===== src/rtl/nn_inference_ctrl_pkg.sv =====
// Shared types and width helpers for the neural_net inference sequencer.
package nn_ctrl_pkg;

  typedef enum logic [1:0] {
    LOAD = 2'd0,
    FIRE = 2'd1,
    WAIT = 2'd2,
    HOLD = 2'd3
  } ctrl_state_t;

  localparam int unsigned DEF_IN_COUNT    = 4;
  localparam int unsigned DEF_TIMEOUT_CYC = 1024;
  localparam int unsigned DEF_IDX_W       = $clog2(DEF_IN_COUNT);
  localparam int unsigned DEF_TMR_W       = $clog2(DEF_TIMEOUT_CYC);

  // Index width that stays legal (>= 1 bit) for degenerate counts.
  function automatic int unsigned width_of(input int unsigned n);
    return (n > 1) ? $clog2(n) : 1;
  endfunction

endpackage


===== src/rtl/nn_inference_ctrl_timeout_ctr.sv =====
// Watchdog counter: cleared on clear, counts while enabled, flags at TIMEOUT_CYC-1.
module nn_timeout_ctr #(
  parameter int unsigned TIMEOUT_CYC = 1024,
  parameter int unsigned W           = 10
) (
  input  logic clk,
  input  logic rst_n,
  input  logic clear,
  input  logic enable,
  output logic expired
);

  localparam logic [W-1:0] LIMIT = W'(TIMEOUT_CYC - 1);

  logic [W-1:0] count;

  always_ff @(posedge clk or negedge rst_n) begin
    if (!rst_n) begin
      count <= '0;
    end else if (clear) begin
      count <= '0;
    end else if (enable && !expired) begin
      count <= count + W'(1);
    end
  end

  assign expired = (count == LIMIT);

endmodule


===== src/rtl/nn_inference_ctrl.sv =====
// Sequencer in front of neural_net: packs input words, fires, waits for done,
// returns the class result on a valid/ready port, and aborts hung inferences.
module nn_inference_ctrl
  import nn_ctrl_pkg::*;
#(
  parameter int unsigned IN_COUNT    = 4,
  parameter int unsigned DATA_WIDTH  = 16,
  parameter int unsigned RESULT_W    = 4,
  parameter int unsigned TIMEOUT_CYC = 1024,
  parameter int unsigned CNT_W       = 16
) (
  input  logic                           clk,
  input  logic                           rst_n,
  input  logic                           s_valid,
  output logic                           s_ready,
  input  logic [DATA_WIDTH-1:0]          s_data,
  output logic [IN_COUNT*DATA_WIDTH-1:0] nn_in,
  output logic                           nn_first,
  input  logic                           nn_done,
  input  logic [RESULT_W-1:0]            nn_result,
  output logic                           m_valid,
  input  logic                           m_ready,
  output logic [RESULT_W-1:0]            m_result,
  output logic                           busy,
  output logic                           timeout_err,
  output logic [CNT_W-1:0]               infer_cnt,
  output logic [CNT_W-1:0]               timeout_cnt,
  input  logic                           err_clr
);

  localparam int unsigned IDX_W = width_of(IN_COUNT);
  localparam int unsigned TMR_W = width_of(TIMEOUT_CYC);

  ctrl_state_t      state;
  logic [IDX_W-1:0] idx;
  logic             done_q;
  logic             expired;
  logic             last_word;
  logic             done_edge;
  logic             abort;

  assign s_ready   = (state == LOAD);
  assign busy      = (state != LOAD);
  assign last_word = (idx == IDX_W'(IN_COUNT - 1));
  assign done_edge = nn_done & ~done_q;
  // A coincident done edge beats the watchdog expiry.
  assign abort     = (state == WAIT) && !done_edge && expired;

  nn_timeout_ctr #(
    .TIMEOUT_CYC (TIMEOUT_CYC),
    .W           (TMR_W)
  ) u_timeout (
    .clk     (clk),
    .rst_n   (rst_n),
    .clear   (state == FIRE),
    .enable  (state == WAIT),
    .expired (expired)
  );

  always_ff @(posedge clk or negedge rst_n) begin
    if (!rst_n) begin
      state     <= LOAD;
      idx       <= '0;
      nn_in     <= '0;
      nn_first  <= 1'b0;
      done_q    <= 1'b0;
      m_valid   <= 1'b0;
      m_result  <= '0;
      infer_cnt <= '0;
    end else begin
      nn_first <= 1'b0;
      case (state)
        LOAD: begin
          if (s_valid) begin
            nn_in[idx*DATA_WIDTH +: DATA_WIDTH] <= s_data;
            if (last_word) begin
              idx      <= '0;
              nn_first <= 1'b1;
              state    <= FIRE;
            end else begin
              idx <= idx + IDX_W'(1);
            end
          end
        end
        FIRE: begin
          // Preload so a done level already high is not mistaken for an edge.
          done_q <= nn_done;
          state  <= WAIT;
        end
        WAIT: begin
          done_q <= nn_done;
          if (done_edge) begin
            m_result  <= nn_result;
            m_valid   <= 1'b1;
            infer_cnt <= infer_cnt + CNT_W'(1);
            state     <= HOLD;
          end else if (expired) begin
            state <= LOAD;
          end
        end
        HOLD: begin
          if (m_ready) begin
            m_valid <= 1'b0;
            state   <= LOAD;
          end
        end
        default: state <= LOAD;
      endcase
    end
  end

  always_ff @(posedge clk or negedge rst_n) begin
    if (!rst_n) begin
      timeout_err <= 1'b0;
      timeout_cnt <= '0;
    end else if (abort) begin
      timeout_err <= 1'b1;
      if (err_clr) begin
        timeout_cnt <= CNT_W'(1);
      end else if (!(&timeout_cnt)) begin
        timeout_cnt <= timeout_cnt + CNT_W'(1);
      end
    end else if (err_clr) begin
      timeout_err <= 1'b0;
      timeout_cnt <= '0;
    end
  end

endmodule


===== config.mk =====
export PLATFORM = ihp-sg13g2
export DESIGN_NAME = nn_inference_ctrl
export DESIGN_NICKNAME = d
export VERILOG_FILES = /design/src/rtl/nn_inference_ctrl_pkg.sv /design/src/rtl/nn_inference_ctrl_timeout_ctr.sv /design/src/rtl/nn_inference_ctrl.sv
export SDC_FILE = /design/constraint.sdc
export NUM_CORES = 1
export LEC_CHECK = 0
export BUFFER_PORTS_ARGS = -buffer_cell sg13g2_buf_2
export CAP_MARGIN = 15
export CORE_ASPECT_RATIO = 0.8
export CORE_UTILIZATION = 35
export DETAILED_ROUTE_END_ITERATION = 16
export PLACE_DENSITY = 0.56
export SLEW_MARGIN = 20
export SYNTH_ARGS = -nofsm -noshare
export SYNTH_HDL_FRONTEND = slang
export SYNTH_SLANG_ARGS = --single-unit
export TNS_END_PERCENT = 1

===== constraint.sdc =====
create_clock -name clk -period 2.4 [get_ports clk]
set_input_delay 0.6 -clock clk [delete_from_list [all_inputs] [get_ports clk]]
set_output_delay 0.6 -clock clk [all_outputs]
set_load 0.03 [all_outputs]

==> results of run 1 <==
## registers in the layout (all words and copies together), names as in the netlist
register / count
nn_in: 64
infer_cnt: 16
timeout_cnt: 16
u_timeout.count: 10
m_result: 4
idx: 2
state: 2
done_q: 1
m_valid: 1
nn_first: 1
timeout_err: 1
## metal layers
layer	share of wire, %	vias up	wire [microns]	track usage (%)
Metal2	54	1766	10200	15.4
Metal3	45	36	8590	10.8
Metal1	-	1940	-	-
Metal5	0	-	0	0
Metal4	0.83	0	157	0.101
## placed cells by master (no fill, tap or decap), drive strengths merged
master,n
nand2,22
dfrbpq,118
nor2,15
mux2,72
nand3b,2
nor4,8
nand3,19
a21o,3
nor2b,8
inv,25
a22oi,3
and2,5
xnor2,15
nand2b,9
nor3,6
nand4,13
and3,4
buf,215
xor2,9
o21ai,20
a21oi,9
or2,2
and4,6
a221oi,3
or3,2
## logic make-up after synthesis
family	count (synthesis)	share of synthesized area [%]
and+or+nand+nor	121	12.4
DFF	118	62.2
muxes	72	14.1
buffers and inverters	40	3.52
AOI/OAI and AO/OA	38	4.06
xor gates and xnor gates	24	3.75
## final timing paths
kind | end | cells after the start | from | slack, ns
setup reg to reg | timeout_cnt[2] | 5 | state[1] | 0.60
hold reg to reg | infer_cnt[15] | 1 | infer_cnt[15] | 0.28
setup / recovery | timeout_cnt[2] | 5 | state[1] | 0.60
min in group asynchronous | u_timeout.count[7] | 2 | rst_n | 0.70
max in group asynchronous | nn_in[58] | 3 | rst_n | 1.37
hold / removal | infer_cnt[15] | 1 | infer_cnt[15] | 0.28
## where the power goes
group	internal (mW)	switching, mW	total [mW]
sequential	3.60	0.275	3.88
combinational	0.782	1.08	1.86
clock	1.98	0.775	2.76
total	6.37	2.13	8.50
## cell type report
type	count	area [sq um]	area share [%]
Inverter	15	81.6	0.678
Sequential cell	118	5780	48.0
Timing Repair Buffer	166	1440	12.0
Multi-Input combinational cell	255	3180	26.4
Clock buffer	49	1500	12.5
Clock inverter	10	54.4	0.452
## metrics by stage
stage          area (sq um)  worst slack [ns]
6_report              12000             0.604
3_3_place_gp          10500             0.532
5_1_grt               12000             0.468
4_1_cts               12000             0.598
2_1_floorplan          9290             0.841
3_5_place_dp          10500             0.438
## critical path, cell delays in order (launching register included)
cell and delay (ns):
dfrbpq_1 0.26, nand2b_1 0.27, nor4_1 0.53, nand3b_1 0.36, o21ai_1 0.16, o21ai_1 0.08
==> metrics.yaml, run 1 <==
detailed_routing:
  postRouteAntennaNets: 0
  wirelength_microns: 18900
  viasPerCell: 6.10
  drc_errors: 0
  first_pass_iters: 4
  drtIter0Drc: 158
  vias: 3742
  wl_per_cell_microns: 30.9
logic_synthesis:
  synth_top_area_share_pct: 62.2
  synth_area_sq_mm: 0.00929
  syn_area_per_cell_sq_um: 22.5
  synth_area_leaders: "dfrbpq_1 62%, mux2_1 14%, xnor2_1 2.3%"
  yosys.area.top_type: "dfrbpq_1"
  yosysMostFrequentCell: "dfrbpq_1"
  synth_ff_type: "dfrbpq_1"
  ys_seq_area_share_pct: 62.2
  ys_warn_count: 1
  synth_nets: 439
  ys_types: 31
  ys_top_cells_by_count: "118 x dfrbpq_1, 72 x mux2_1, 21 x nand2_1"
  ys_seq_elements: 118
  syn-instance-count: 413
clock_tree:
  cts-buffers-inserted: 49
  clk_latency_ns: 0.37
  cts_setup_buffers: 0
  clock_path_buffers: 3
  cts_max_level: 5
  cts_sinks: 118
  cts_root_buf: "buf_8"
  clkSlewWorstSetupHoldPaths_ns: 0.02
  cts-resized-gates: 0
  cts_tree: "built"
  cts.hold.buffers_added: 0
sta:
  setup_viol: 0
  setup_tns_ns: 0
  fin_hold_ws_ns: 0.276
  slew_violations: 0
  fmax_mhz: 557
  drv_fanout: 1
  min_period_ns: 1.80
  relSlewSlack_pct: 74.8
  final_hold_viol_count: 0
  rsz0062_at_grt: "false"
  finalCritPeriodShare_pct: 74.8
  clock_skew_ns: 0.0110
  tightest_slew_ns: 0.631
pwr:
  peakVddDrop_mv: 5.69
  p_leak_nw: 969
  power_mw: 8.50
  power_density_mw_per_mm2: 706
final_layout:
  nets: 631
  finish.utilization_pct: 46.2
  stdcell_count: 613
  area_delta_synth_final_pct: 29.7
  nFillCells: 1491
  n_antenna_cell: 0
  drive_gt1_share_pct: 29.9
worst_setup_path:
  critPathMaxFanout: 8
  start_kind: "flop"
  cp-end-kind: "flop"
  cp.arrival_ns: 2.03
  critical_path_class: "reg2reg"
  worstPathRequired_ns: 2.64
outcome:
  violations: "fanout limit"
  status: "complete, but fails checks"
place:
  dp_cells: 554
  place_congestion: 0.514
  dp_hpwl_microns: 14100
  io_buffers: 130
global_routing:
  grt_start_max_net_pins: 17
  grt_pass1_vias: 4121
  grt-ovfl-total: 0
  antenna_found_initial: 0
  grt_pass1_wl_microns: 29200
  grt.total_usage_pct: 6.45
floorplanning:
  n_tap_cell: 0
  die_area_sq_mm: 0.0392
  start_util_pct: 35.6
  die_w_microns: 217
  dieHeight_microns: 181
  core_sq_mm: 0.0261
  rows: 38
  io-pin-count: 131
min_path:
  hp-class: "reg2reg"
job:
  max_cap_viol_count: 0
No activity file was read; power rests on OpenSTA's default activity.
==> run 2: changes to the inputs <==
PLACE_DENSITY = 0.58   (was 0.56)
clock period = 1.6 ns   (was 2.4 ns; I/O delays follow)
==> metrics.yaml, run 2 (synthesis results as in run 1) <==
place:
  dp_hpwl_microns: 14300  # +1.4%
  pre_cts_ws_ns: 0.105  # -0.332 ns
  place_congestion: 0.521  # +1.3%
  io_buffers: 130  # unchanged
detailed_routing:
  viasPerCell: 5.99  # -1.8%
  postRouteAntennaNets: 0  # unchanged
  wirelength_microns: 19000  # +0.10%
  wl_metal3_microns: 8260  # -3.9%
  vias: 3751  # +0.24%
  wl_per_cell_microns: 30.3  # -2.0%
  wl_metal2_microns: 10600  # +4.5%
  first_pass_iters: 4  # unchanged
  drtIter0Drc: 214  # +35%
  drc_errors: 0  # unchanged
  routed-wl-metal4_microns: 48  # -69%
pwr:
  power_mw: 12.8  # +50%
  peakVddDrop_mv: 21.9  # +290%
  power_density_mw_per_mm2: 1040  # +48%
  p_leak_nw: 967  # -0.26%
final_layout:
  n_antenna_cell: 0  # unchanged
  top_register: "nn_in"
  area_delta_synth_final_pct: 31.8
  multiInputGateArea_sq_mm: 0.00318  # unchanged
  seqCellArea_sq_mm: 0.00578  # unchanged
  nets: 644  # +2.1%
  largest_reg_flops: 64  # unchanged
  mostFrequentLayoutCell: "buf_2"
  largestRegisters: "nn_in: 64 flops, infer_cnt: 16 flops, timeout_cnt: 16 flops"
  mostFrequentLayoutCells: "134 x buf_2, 118 x dfrbpq_1, 72 x mux2_1, 37 x buf_8, 36 x buf_1"
  drive_gt1_share_pct: 31.2  # +1.3 points
  nFillCells: 1457  # -2.3%
global_routing:
  antenna_found_initial: 0  # unchanged
  grt.total_usage_pct: 6.56  # +0.11 points
  grt_start_max_net_pins: 17  # unchanged
  grt-ovfl-total: 0  # unchanged
  grt_pass1_vias: 4093  # -0.68%
  grt_pass1_wl_microns: 29600  # +1.6%
worst_setup_path:
  critPathMaxFanout: 8  # unchanged
  cp-end-kind: "flop"
  cpPeakStageDelay_ns: 0.25  # -0.28 ns
  cp_slowest_cell: "dfrbpq_1"
  worstPathRequired_ns: 1.83  # -0.81 ns
  cp_cell_sequence: "nand4_1, nor3_1, and3_1, nand3_1, a221oi_1"
  crit_buf_inv: 0  # unchanged
  cp.arrival_ns: 1.60  # -0.43 ns
  critical_path_class: "reg2reg"
  path_delay_family: "simple AND/OR/NAND/NOR gates"
  start_kind: "flop"
clock_tree:
  cts-buffers-inserted: 49  # unchanged
  cts_sinks: 118  # unchanged
  clk_latency_ns: 0.38  # about the same
  cts_tree: "built"
  clock_path_buffers: 3  # unchanged
  clkSlewWorstSetupHoldPaths_ns: 0.02  # about the same
  cts.hold.buffers_added: 0  # unchanged
  cts_root_buf: "buf_8"
  cts-resized-gates: 0  # unchanged
  cts_setup_buffers: 0  # unchanged
  cts_max_level: 5  # unchanged
sta:
  setup_tns_ns: 0  # unchanged
  clock_skew_ns: 0.0181  # +0.00706 ns
  tightest_slew_ns: 0.362  # -0.269 ns
  worst_slack_ns: 0.229  # -0.376 ns
  rsz0062_at_grt: "false"
  finalCritPeriodShare_pct: 85.7  # +11 points
  fin_hold_ws_ns: 0.217  # -0.0585 ns
  fmax_mhz: 729  # +31%
  setup_viol: 0  # unchanged
  slew_violations: 0  # unchanged
  drv_fanout: 1  # unchanged
  min_period_ns: 1.37  # -0.424 ns
  final_hold_viol_count: 0  # unchanged
  relSlewSlack_pct: 85.6  # +11 points
floorplanning:
  rows: 38  # unchanged
  io-pin-count: 131  # unchanged
  die_area_sq_mm: 0.0392  # unchanged
  core_sq_mm: 0.0261  # unchanged
  dieHeight_microns: 181  # unchanged
  n_tap_cell: 0  # unchanged
  start_util_pct: 35.6  # unchanged
  die_w_microns: 217  # unchanged
min_path:
  hp-class: "in2reg"
outcome:
  status: "complete, but fails checks"
  violations: "fanout limit"
job:
  max_cap_viol_count: 0  # unchanged
[run 2: cell count changes in the layout (fill, tap and decap cells not counted), sizes merged]
cell	delta
buf	+13
[run 2: power breakdown]
group	switching (mW)	internal [mW]
clock	1.15	2.98
combinational	1.61	1.21
sequential	0.423	5.41
[run 2: cell type report]
class | count | area share, %
Sequential cell | 118 | 47.2
Clock buffer | 49 | 12.3
Inverter | 15 | 0.667
Clock inverter | 10 | 0.445
Multi-Input combinational cell | 255 | 26.0
Timing Repair Buffer | 179 | 13.4
[run 2: per-layer routing]
metal   part of all wire (%)  vias to the layer above  track usage (%)
Metal1                     -                     1968                -
Metal2                    56                     1761             16.3
Metal3                    44                       22             10.5
Metal4                  0.25                        0           0.0112
Metal5                     0                        -                0
[run 2: worst reg2reg max path, stage delays in order (launching register included)]
cell	delay, ns
dfrbpq_1	0.25
nand4_1	0.25
nor3_1	0.22
and3_1	0.25
nand3_1	0.11
a221oi_1	0.16
[run 2: final timing paths]
kind / from / end / slack (ns) / cells past startpoint
worst min register to register: infer_cnt[15] / infer_cnt[15] / 0.27 / 1
worst min-delay path: err_clr / timeout_cnt[13] / 0.22 / 2
worst max-delay path: timeout_cnt[1] / timeout_cnt[13] / 0.23 / 5
worst max register to register: timeout_cnt[1] / timeout_cnt[13] / 0.23 / 5
min in group asynchronous: rst_n / done_q / 0.28 / 1
max in group asynchronous: rst_n / timeout_cnt[2] / 0.84 / 3
[run 2: stage by stage]
stage / instance area, sq um / utilization, % / cells
2_1_floorplan: 9290 / - / 413
3_3_place_gp: 10700 / 41.0 / 567
3_5_place_dp: 10700 / 41.0 / 567
4_1_cts: 12200 / 47.0 / 626
5_1_grt: 12200 / 47.0 / 626
6_report: 12200 / 47.0 / 626
